--- src/rtl/pc_fetch_sequencer.sv ---
// Fetch-stage sequencer: steers the PC register, issues instruction reads at the current PC
// and holds one fetched instruction for decode, handling stall, redirect and halt.
module pc_fetch_sequencer #(
  parameter int INSTR_BYTES = 4,
  parameter int CNT_W       = 16
) (
  input  logic             CLK,
  input  logic             nRST,
  input  logic [31:0]      pc,
  output logic [31:0]      next_pc,
  output logic             pc_adv,
  output logic             pc_halt,
  output logic             imem_ren,
  output logic [31:0]      imem_addr,
  input  logic             imem_wait,
  input  logic [31:0]      imem_load,
  input  logic             stall,
  input  logic             redirect,
  input  logic [31:0]      redirect_pc,
  input  logic             halt,
  output logic [31:0]      instr,
  output logic [31:0]      instr_pc,
  output logic [31:0]      instr_npc,
  output logic             instr_valid,
  output logic             halted,
  output logic [CNT_W-1:0] fetch_count
);

  localparam logic [31:0] STEP = 32'(INSTR_BYTES);

  typedef enum logic [1:0] {BOOT, FETCH, HOLD, HALTED} state_t;

  state_t state, state_nxt;
  logic   consume;
  logic   capture;
  logic   valid_nxt;
  logic   halt_set;

  assign consume   = instr_valid & ~stall;
  assign instr_npc = instr_pc + STEP;

  always_comb begin
    state_nxt = state;
    next_pc   = pc;
    pc_adv    = 1'b0;
    pc_halt   = 1'b0;
    imem_ren  = 1'b0;
    imem_addr = pc;
    valid_nxt = instr_valid;
    capture   = 1'b0;
    halt_set  = 1'b0;

    case (state)
      BOOT:   state_nxt = FETCH;
      FETCH: begin
        imem_ren = 1'b1;
        if (!imem_wait) begin
          if (!instr_valid || consume) begin
            capture   = 1'b1;
            valid_nxt = 1'b1;
            pc_adv    = 1'b1;
            next_pc   = pc + STEP;
          end else begin
            // Decode still holds the previous instruction: drop this read and retry later.
            state_nxt = HOLD;
          end
        end else if (consume) begin
          valid_nxt = 1'b0;
        end
      end
      HOLD: begin
        if (consume) begin
          valid_nxt = 1'b0;
          state_nxt = FETCH;
        end
      end
      default: pc_halt = 1'b1;
    endcase

    if (redirect && (state == FETCH || state == HOLD)) begin
      capture   = 1'b0;
      pc_adv    = 1'b1;
      next_pc   = redirect_pc;
      valid_nxt = 1'b0;
      state_nxt = FETCH;
    end

    // Halt outranks redirect; BOOT and HALTED ignore it.
    if (halt && (state == FETCH || state == HOLD)) begin
      capture   = 1'b0;
      pc_adv    = 1'b0;
      next_pc   = pc;
      pc_halt   = 1'b1;
      valid_nxt = 1'b0;
      halt_set  = 1'b1;
      state_nxt = HALTED;
    end
  end

  always_ff @(posedge CLK or negedge nRST) begin
    if (!nRST) begin
      state       <= BOOT;
      instr       <= '0;
      instr_pc    <= '0;
      instr_valid <= 1'b0;
      halted      <= 1'b0;
      fetch_count <= '0;
    end else begin
      state       <= state_nxt;
      instr_valid <= valid_nxt;
      if (capture) begin
        instr       <= imem_load;
        instr_pc    <= pc;
        fetch_count <= fetch_count + 1'b1;
      end
      if (halt_set) halted <= 1'b1;
    end
  end

endmodule
--- config.mk ---
export PLATFORM = asap7
export DESIGN_NAME = pc_fetch_sequencer
export DESIGN_NICKNAME = d
export VERILOG_FILES = /design/src/rtl/pc_fetch_sequencer.sv
export SDC_FILE = /design/constraint.sdc
export NUM_CORES = 1
export LEC_CHECK = 0
export ABC_AREA = 1
export BUFFER_PORTS_ARGS = -buffer_cell BUFx2_ASAP7_75t_R
export CAP_MARGIN = 0
export CORE_ASPECT_RATIO = 1.2
export CORE_MARGIN = 3
export CORE_UTILIZATION = 45
export CORNER = TC
export CTS_CLUSTER_DIAMETER = 15
export DETAILED_ROUTE_END_ITERATION = 10
export MAX_ROUTING_LAYER = M5
export PLACE_DENSITY = 0.7
export SLEW_MARGIN = 20
export SYNTH_ARGS = -nofsm -noshare
export SYNTH_HDL_FRONTEND = slang
export SYNTH_SLANG_ARGS = --single-unit
--- constraint.sdc ---
# times in ps, capacitances in fF
create_clock -name CLK -period 400 [get_ports CLK]
set_clock_uncertainty 5 [all_clocks]
set_input_delay 0 -clock CLK [delete_from_list [all_inputs] [get_ports CLK]]
set_output_delay 0 -clock CLK [all_outputs]
set_load 1 [all_outputs]
==> impl_metrics.py, run 1 <==
metrics = {
    "floorplanning": {
        "die_y_um": 21.90,
        "initial_core_util_pct": 46.74,
        "io_pins": 283,
        "die_area_um2": 421.5,
        "row_count": 57,
        "fp.coreArea_um2": 202.8,
        "die_width_um": 19.25,
    },
    "grt": {
        "grt_pass1_wl_um": 4791,
        "track_usage_pct": 11.91,
        "grt_pass1_vias": 8269,
        "grt_max_degree": 85,
        "grt_overflow": 0,
    },
    "worst_setup_path": {
        "crit_fanout": 38,
        "cp-end-kind": "primary output",
        "cp_data_arrival_time_ps": 384,
        "startpoint_type": "flop",
        "required_ps": 395,
        "path_class": "reg2out",
    },
    "synth": {
        "synth.yosys.warnings": 1,
        "yosysSeqAreaShare_pct": 33.59,
        "syn_inst": 787,
        "syn_area_per_cell_um2": 0.1204,
        "syn_area_um2": 94.79,
        "synth_cell_types": 34,
        "synth-seq-cells": 84,
    },
    "run_status": {
        "status": "complete, no violations",
    },
    "sta": {
        "hold_viol_final": 0,
        "clock.fmax_mhz": 2572,
        "period_share_pct": 97.19,
        "setup_ws_ps": 11.25,
        "setup_violations": 0,
        "worst_slew_pin_slew_ps": 166.2,
        "maxSlewViolCount": 0,
        "slew_headroom_pct": 48.08,
        "hold_slack_ps": 1.512,
        "post-route-min-period_ps": 388.8,
    },
    "clock_tree": {
        "ctsRootBufferMaster": "BUFx4",
        "cts_buffers": 9,
        "tritoncts": "done",
        "clkSlewWorstSetupHoldPaths_ps": 28,
        "htreeDepth": 3,
        "insertion_delay_ps": 66,
        "cts.sinks": 84,
        "clockBufferDepth": 2,
    },
    "place": {
        "io_buffers": 282,
        "dp.final_hpwl_um": 2611,
        "gp_congestion": 0.6416,
        "placed_area_um2": 118.6,
        "place_ws_ps": 40.48,
    },
    "flow_run": {
        "cap_violations": 0,
    },
    "drt": {
        "drt_iter0_markers": 138,
        "first_pass_iters": 4,
        "routed_wl_um": 3323,
        "wire_per_inst_um": 2.352,
        "viasPerCell": 6.351,
        "drc_errors": 0,
        "ant_nets": 0,
        "via_count": 8974,
    },
    "hold_path": {
        "min_path_type": "in2reg",
    },
    "layout": {
        "area_delta_synth_final_pct": 42.64,
        "diodes": 0,
        "drive_above_1_share_pct": 45.88,
        "finalInstanceArea_um2": 135.2,
        "n_fill_cell": 1203,
        "nets": 1396,
    },
    "power_and_ir_drop": {
        "irDropWorstVdd_mv": 4.324,
        "powerDensity_nw_per_um2": 11570,
        "power.leakage_nw": 101.7,
    },
}
==> synthesized netlist by cell type (all sizes together) <==
| cell type | instances | area, um2 |
|---|---|---|
| AOI22 | 3 | 0.4374 |
| TIEHI | 1 | 0.04374 |
| XNOR2 | 1 | 0.1750 |
| BUF | 64 | 4.753 |
| AND4 | 4 | 0.4082 |
| OA211 | 3 | 0.3499 |
| XOR2 | 36 | 5.788 |
| AO32 | 2 | 0.2333 |
| OR3 | 13 | 1.137 |
| OR2 | 1 | 0.08748 |
| OAI21 | 26 | 3.033 |
| NOR2 | 89 | 8.019 |
| AO31 | 1 | 0.2333 |
| AND3 | 64 | 5.599 |
| NAND3 | 16 | 2.697 |
| AO22 | 2 | 0.2624 |
| AOI21 | 31 | 3.616 |
| OAI22 | 1 | 0.1458 |
| OR4 | 4 | 0.4082 |
| INV | 130 | 5.730 |
| NOR3 | 11 | 1.764 |
| AO221 | 1 | 0.1458 |
| AO21 | 92 | 8.048 |
| NAND2 | 63 | 5.745 |
| OR5 | 1 | 0.1166 |
| AND2 | 29 | 2.537 |
| OA21 | 14 | 1.429 |
| DFFASRHQN | 84 | 31.84 |
==> registers in the layout, indices dropped and copies added (netlist names) <==
name / flops
instr_pc: 32
instr_valid: 1
halted: 1
instr: 32
state: 2
fetch_count: 16
==> cells by family (layout without fill, tap and decap cells) <==
family | Yosys count | after routing | synth area share [%]
simple gates | 295 | 295 | 30.09
buf+inv | 194 | 623 | 11.06
compound gates | 176 | 176 | 18.92
flops | 84 | 84 | 33.59
xor+xnor | 37 | 37 | 6.291
other cells | 1 | 84 | 0.04615
==> layout by cell type (no fill, tap or decap), drive strengths merged <==
cell type	count
CKINVDC	1
OA211	3
NOR2	89
AND2	29
BUF	487
XNOR2	1
NOR3	11
OAI22	1
AO32	2
OAI21	26
OR4	4
TIEHI	84
INV	135
AND4	4
XOR2	36
DFFASRHQN	84
OR3	13
NAND2	63
AOI21	31
OA21	14
AO21	92
AO22	2
AO221	1
AOI22	3
OR5	1
AND3	64
NAND3	16
OR2	1
AO31	1
==> report_power, final <==
group	internal, mW	switching, mW	total, mW	leakage (nW)
Sequential	0.377	0.0630	0.440	14.4
Clock	0.0518	0.0969	0.149	1.85
Combinational	0.469	0.507	0.976	85.5
==> worst paths after layout <==
check,start,end,slack (ps),depth (start not counted)
max,state[1],next_pc[6],11,9
min,pc[5],instr_pc[5],2,5
max reg2reg,state[1],instr_pc[30],34,10
min reg2reg,halted,halted,51,1
max in group asynchronous,nRST,instr_pc[5],322,6
min in group asynchronous,nRST,instr[1],4,6
==> metrics by stage <==
| step | total power, mW | setup TNS (ps) | cells | utilization (%) |
|---|---|---|---|---|
| 2_1_floorplan | 1.037 | 0 | 870 | - |
| 3_3_place_gp | 1.357 | 0 | 1211 | 58.50 |
| 3_5_place_dp | 1.362 | 0 | 1211 | 58.50 |
| 4_1_cts | 1.551 | 0 | 1392 | 65.51 |
| 5_1_grt | 1.634 | -9.954 | 1413 | 66.67 |
| 6_report | 1.565 | 0 | 1413 | 66.67 |
==> worst max-delay path, cell delays in order, from the launching register on <==
cell and delay, ps:
DFFASRHQNx1 80, XNOR2x1 41, NOR2x1 28, BUFx10 39, NOR2x1 23, NOR2x1 15
OA21x2 24, AO21x1 24, AOI21x1 12, BUFx2 20
==> area by class of cell <==
type                       count  area (um2)  area share [%]
multi-input combinational    508       52.97           39.18
timing repair buffer         477       35.87           26.53
sequential                    84       31.84           23.55
inverter                     130       5.745           4.249
tie                           84       3.674           2.718
tap                          114       3.324           2.459
clock buffer                  10      0.9914          0.7333
clock inverter                 6      0.7873          0.5823
==> layer usage <==
| layer | share of wire [%] | GRT usage (%) | wire length [um] | vias to the layer above |
|---|---|---|---|---|
| M1 | - | - | - | 3409 |
| M2 | 32 | 17.26 | 1055 | 4762 |
| M3 | 47 | 18.59 | 1560 | 616 |
| M4 | 13 | 4.253 | 417 | 187 |
| M5 | 8.7 | 4.601 | 289 | 0 |
| M6 | 0 | - | 0 | 0 |
| M7 | 0 | - | 0 | - |
==> timing repair <==
| item | CTS | global route |
|---|---|---|
| endpoints found under the setup margin | 23 | 17 |
| hold buffers | 162 | 1 |
| setup buffers | 3 | 20 |
| pin swaps | 1 | 13 |
| hold endpoints to repair | 151 | 1 |
No activity file was read; power rests on OpenSTA's default activity.
==> inputs of run 2 (changes only) <==
ABC_AREA = unset   (was 1)
PLACE_DENSITY = 0.72   (was 0.7)
==> run 2 against run 1 <==
The flow now finishes with violations (setup timing). Combinational power fell by 90%. Power fell by 75%. Design area fell by 6.2%. Largest cell class unchanged. Hold slack improved by 2.5 ps. Routed wire length fell by 0.18%. Clock power barely moved.
==> impl_metrics.py, run 2 <==
metrics = {
    "run_status": {
        "status": "complete, but fails checks",
        "violations": "setup timing",
    },
    "grt": {
        "grt_max_degree": 55,
        "track_usage_pct": 12.92,
        "grt_overflow": 0,
        "grt_pass1_wl_um": 4746,
        "grt_pass1_vias": 7792,
    },
    "power_and_ir_drop": {
        "powerDensity_nw_per_um2": 3115,
        "p_int_mw": 0.2489,
        "p_switching_mw": 0.1459,
        "p_comb_share_pct": 24.5,
        "power_frac_seq_pct": 37.6,
        "irDropWorstVdd_mv": 1.528,
        "clockPowerShare_pct": 37.9,
        "power.leakage_nw": 123.8,
        "p_sw_share_pct": 36.95,
    },
    "synth": {
        "syn_area_per_cell_um2": 0.1261,
        "async_flop_share_pct": 100.0,
        "synth_common_cells": "101 x INVx1, 93 x AO21x1, 84 x DFFASRHQNx1",
        "synth-seq-cells": 84,
        "yosysMostFrequentCell": "INVx1",
        "ys_top_cells_by_area": "DFFASRHQNx1 38%, AO21x1 9.6%, AND2x2 8.6%",
        "syn_area_um2": 84.35,
        "synth.yosys.warnings": 1,
        "synth_cell_types": 34,
        "syn_inst": 669,
        "yosysSeqAreaShare_pct": 37.75,
        "yosysTopAreaCellShare_pct": 37.75,
        "yosys_most_used_dff": "DFFASRHQNx1",
        "yosysTopAreaCell": "DFFASRHQNx1",
    },
    "clock_tree": {
        "clockBufferDepth": 2,
        "insertion_delay_ps": 67,
        "tritoncts": "done",
        "cts.sinks": 84,
        "cts_buffers": 9,
        "clkSlewWorstSetupHoldPaths_ps": 29,
        "ctsRootBufferMaster": "BUFx4",
        "htreeDepth": 3,
    },
    "drt": {
        "wl_m3_um": 1599,
        "drc_errors": 0,
        "first_pass_iters": 4,
        "drt_iter0_markers": 205,
        "wl_m2_um": 1061,
        "via_count": 8574,
        "wire_per_inst_um": 2.521,
        "viasPerCell": 6.515,
        "ant_nets": 0,
        "dr_wl_m4_um": 389,
        "routed_wl_um": 3317,
    },
    "layout": {
        "diodes": 0,
        "n_fill_cell": 1003,
        "final_cells": 1316,
        "mostFrequentLayoutCells": "450 x BUFx2, 99 x INVx1, 93 x AO21x1, 84 x DFFASRHQNx1, 84 x TIEHIx1",
        "area_delta_synth_final_pct": 50.29,
        "drive_above_1_share_pct": 57.70,
        "final_common_cell": "BUFx2",
        "reg_top3": "instr: 32 flops, instr_pc: 32 flops, fetch_count: 16 flops",
        "nets": 1305,
    },
    "floorplanning": {
        "initial_core_util_pct": 46.58,
        "die_area_um2": 388.4,
        "die_width_um": 18.50,
        "die_y_um": 21.00,
        "io_pins": 283,
        "fp.coreArea_um2": 181.1,
        "row_count": 54,
    },
    "sta": {
        "period_share_pct": 107.3,
        "worst_slew_pin_slew_ps": 222.8,
        "rsz0062_at_grt": "yes",
        "setup_violations": 7,
        "clock.fmax_mhz": 2329,
        "setup_ws_ps": -29.38,
        "slew_headroom_pct": 30.36,
        "fin_tns_setup_ps": -85.28,
        "hold_viol_final": 0,
        "maxSlewViolCount": 0,
        "post-route-min-period_ps": 429.4,
        "hold_slack_ps": 4.007,
    },
    "hold_path": {
        "holdPathEnd": "instr_pc[22]",
        "hp-start": "pc[22]",
        "min_path_cells": 5,
        "min_path_type": "in2reg",
    },
    "worst_setup_path": {
        "r2r_setup_slack_ps": 20,
        "cp_data_arrival_time_ps": 424,
        "required_ps": 395,
        "startpoint_type": "flop",
        "r2r_start": "fetch_count[0]",
        "cp-end-kind": "primary output",
        "crit_fanout": 4,
        "r2r_cells": 6,
        "reg2reg_to": "fetch_count[15]",
        "path_class": "reg2out",
    },
    "place": {
        "gp_congestion": 0.6263,
        "io_buffers": 282,
        "dp.final_hpwl_um": 2517,
        "place_ws_ps": 21.98,
        "dp_cells": 1096,
    },
    "flow_run": {
        "cap_violations": 0,
    },
}
[run 2: changes by cell type in the layout (fill, tap and decap cells not counted), moves of 25 or more]
| cell | previous run | this run |
|---|---|---|
| XOR2x2 | 35 | 2 |
| INVx1 | 126 | 99 |
| NOR2x1 | 82 | 8 |
| BUFx3 | 25 | 50 |
| XNOR2x2 | 0 | 29 |
| AND2x2 | 29 | 82 |
| NAND2x1 | 57 | 13 |
| AND3x1 | 64 | 15 |
[run 2: metrics by stage]
step                util [%]  power [mW]  area, um2
floorplan                  -      0.1841      87.98
global placement       60.07      0.2253      108.8
detailed placement     60.07      0.2256      108.8
CTS                    69.28      0.3950      125.4
global route           70.00      0.4096      126.8
finish                 70.00      0.3949      126.8
[run 2: area by class of cell]
type	instances	area [um2]	area share (%)
clock buffer	10	0.9914	0.7821
clock inverter	6	0.8019	0.6326
inverter	101	4.447	3.508
multi-input combinational	417	43.78	34.54
sequential	84	31.84	25.12
tap	108	3.149	2.484
tie	84	3.674	2.899
timing repair buffer	506	38.07	30.03
[run 2: power by group through the flow]
stage / clock network (mW) / registers (mW) / logic [mW]
finish: 0.150 / 0.149 / 0.0969
detailed placement: 0 / 0.153 / 0.0721
floorplan: 0 / 0.153 / 0.0309
CTS: 0.150 / 0.148 / 0.0961
global placement: 0 / 0.153 / 0.0718
global route: 0.159 / 0.148 / 0.102
[run 2: cell families after synthesis]
| group | after synthesis | share of synthesized area (%) |
|---|---|---|
| xor+xnor | 34 | 6.517 |
| other cells | 1 | 0.05186 |
| simple gates | 199 | 22.01 |
| flops | 84 | 37.75 |
| compound gates | 183 | 22.56 |
| buf+inv | 167 | 10.96 |
| fa+ha+maj | 1 | 0.1556 |
[run 2: worst max-delay path by stage]
stage,depth (start not counted),to,startpoint
final,7,instr_npc[31],instr_pc[20]
after global routing,7,instr_npc[31],instr_pc[4]
after CTS,7,instr_npc[31],instr_pc[6]
after detailed placement,7,instr_npc[31],instr_pc[4]
after global placement,7,instr_npc[31],instr_pc[5]
after floorplan,6,fetch_count[15],fetch_count[0]
[run 2: critical path, stage by stage (launching register included)]
cell         delay [ps]
DFFASRHQNx1          69
OR4x1                53
OR5x1                52
OR3x1                34
OR5x1                59
OR4x1                47
XNOR2x1              23
BUFx3                19
[run 2: per-layer routing]
layer	track usage [%]	vias to the layer above	part of all wire, %
M7	-	-	0
M6	-	0	0
M5	4.558	0	8.0
M4	4.193	187	12
M3	20.46	693	48
M2	19.11	4494	32
M1	-	3200	-
[run 2: timing repair]
item	in CTS	in global routing
hold buffers	179	0
setup buffers	15	11
endpoints found under the setup margin	33	25
pin swaps	10	15
resized for setup	16	11
endpoints found under the hold margin	116	0
==> inputs of run 3 (changes only) <==
REMOVE_ABC_BUFFERS = 1   (was unset)
==> run 3 against run 2 <==
Clock power grew 9%. Cell count is the same. Design area is essentially flat. Highest routed layer unchanged. Via count is essentially flat. The run still ends with setup timing unresolved. Global-route usage shrank 0.18 points. Combinational power shrank 1%. Clock-buffer cell count is the same. Sequential power is essentially flat. Die area is the same. Power grew 3.3%. First-iteration DRC count shrank 12%.
==> impl_metrics.py, run 3 (synthesis results as in run 2) <==
metrics = {
    "floorplanning": {
        "io_pins": 283,
        "die_width_um": 18.50,
        "fp.coreArea_um2": 181.1,
        "initial_core_util_pct": 46.58,
        "die_y_um": 21.00,
        "row_count": 54,
        "die_area_um2": 388.4,
    },
    "sta": {
        "post-route-min-period_ps": 424.1,
        "hold_viol_final": 0,
        "worst_slew_pin_slew_ps": 200.1,
        "maxSlewViolCount": 0,
        "slew_headroom_pct": 37.48,
        "setup_violations": 4,
        "hold_slack_ps": 3.229,
        "period_share_pct": 106.0,
        "rsz0062_at_grt": "yes",
        "clock.fmax_mhz": 2358,
        "setup_ws_ps": -24.13,
        "fin_tns_setup_ps": -64.23,
    },
    "place": {
        "dp.final_hpwl_um": 2469,
        "place_ws_ps": 17.25,
        "gp_congestion": 0.6570,
        "placed_area_um2": 108.8,
        "io_buffers": 282,
        "dp_cells": 1097,
    },
    "layout": {
        "reg_top3": "instr: 32 flops, instr_pc: 32 flops, fetch_count: 16 flops",
        "final_util_pct": 69.97,
        "finalInstanceArea_um2": 126.7,
        "nets": 1305,
        "area_delta_synth_final_pct": 50.22,
        "drive_above_1_share_pct": 57.62,
        "final_cells": 1316,
        "mostFrequentLayoutCells": "451 x BUFx2, 100 x INVx1, 93 x AO21x1, 84 x DFFASRHQNx1, 84 x TIEHIx1",
        "final_common_cell": "BUFx2",
        "diodes": 0,
    },
    "worst_setup_path": {
        "startpoint_type": "flop",
        "cpMaxStageDelayCell": "DFFASRHQNx1",
        "crit_path_cell_trace": "OR5x1 -> OR3x2 -> OR3x1 -> OR5x1 -> OR4x1 -> XNOR2x1 -> BUFx3",
        "slowest_delay_ps": 65,
        "path_class": "reg2out",
        "cp_data_arrival_time_ps": 419,
        "crit_fanout": 5,
        "worst_path_most_repeated_cell": "OR5x1",
        "required_ps": 395,
        "cp-end-kind": "primary output",
    },
    "clock_tree": {
        "cts.sinks": 84,
        "ctsRootBufferMaster": "BUFx4",
        "insertion_delay_ps": 67,
        "cts_buffers": 9,
        "clockBufferDepth": 2,
        "tritoncts": "done",
        "clkSlewWorstSetupHoldPaths_ps": 30,
        "htreeDepth": 3,
    },
    "power_and_ir_drop": {
        "p_comb_share_pct": 23.5,
        "powerDensity_nw_per_um2": 3219,
        "p_sw_share_pct": 36.69,
        "p_switching_mw": 0.1496,
        "p_int_mw": 0.2581,
        "p_total_mw": 0.4078,
        "clockPowerShare_pct": 40.1,
        "irDropWorstVdd_mv": 1.514,
        "power.leakage_nw": 124.0,
        "power_frac_seq_pct": 36.4,
    },
    "drt": {
        "viasPerCell": 6.517,
        "drc_errors": 0,
        "routed_wl_um": 3276,
        "drt_iter0_markers": 181,
        "via_count": 8576,
        "ant_nets": 0,
        "wire_per_inst_um": 2.489,
        "first_pass_iters": 4,
    },
    "flow_run": {
        "cap_violations": 0,
    },
    "grt": {
        "track_usage_pct": 12.74,
        "grt_pass1_vias": 7914,
        "grt_overflow": 0,
        "grt_max_degree": 68,
        "grt_pass1_wl_um": 4707,
    },
    "run_status": {
        "violations": "setup timing",
        "status": "complete, but fails checks",
    },
    "hold_path": {
        "min_path_type": "in2reg",
    },
}
[run 3: final timing paths]
check                      slack [ps]             from               to  cells past startpoint
max                               -24      instr_pc[5]    instr_npc[31]                      7
max in group asynchronous         317             nRST   fetch_count[4]                      5
max reg2reg                        21   fetch_count[2]  fetch_count[15]                      6
min                                 3           pc[18]     instr_pc[18]                      5
min reg2reg                        64  fetch_count[15]  fetch_count[15]                      2
min in group asynchronous          12             nRST        instr[20]                      6
[run 3: repair_timing]
| action | 4_1_cts | 5_1_grt |
|---|---|---|
| setup endpoints to repair | 29 | 17 |
| pin swaps | 8 | 14 |
| endpoints found under the hold margin | 109 | 1 |
| cloned | 0 | 0 |
| hold buffers | 180 | 1 |
| resized for setup | 15 | 9 |
| setup buffers | 10 | 12 |
[run 3: power by group through the flow]
stage | clock network (mW) | registers [mW] | logic, mW
CTS | 0.163 | 0.149 | 0.0951
floorplan | 0 | 0.153 | 0.0226
detailed placement | 0 | 0.154 | 0.0716
global placement | 0 | 0.154 | 0.0715
finish | 0.164 | 0.149 | 0.0957
global route | 0.171 | 0.149 | 0.101
[run 3: cell type report]
cell class	instances	area [um2]
Tap cell	108	3.149
Timing Repair Buffer	506	37.92
Multi-Input combinational cell	417	43.68
Tie cell	84	3.674
Inverter	101	4.432
Clock buffer	10	1.123
Fill cell	968	54.38
Clock inverter	6	0.8748
Sequential cell	84	31.84
[run 3: critical path, delay by kind of cell, from the launching register on]
kind	cells	cell delay [ps]
AND/OR/NAND/NOR	5	242
buffers and inverters	1	19
XOR/XNOR	1	23
flip-flops	1	65
[run 3: layer usage]
metal / wire length [um] / track usage (%) / vias to the layer above
M6: 0 / - / 0
M5: 331 / 5.480 / 0
M7: 0 / - / -
M4: 449 / 5.106 / 189
M3: 1525 / 19.73 / 645
M2: 970 / 17.66 / 4544
M1: - / - / 3198
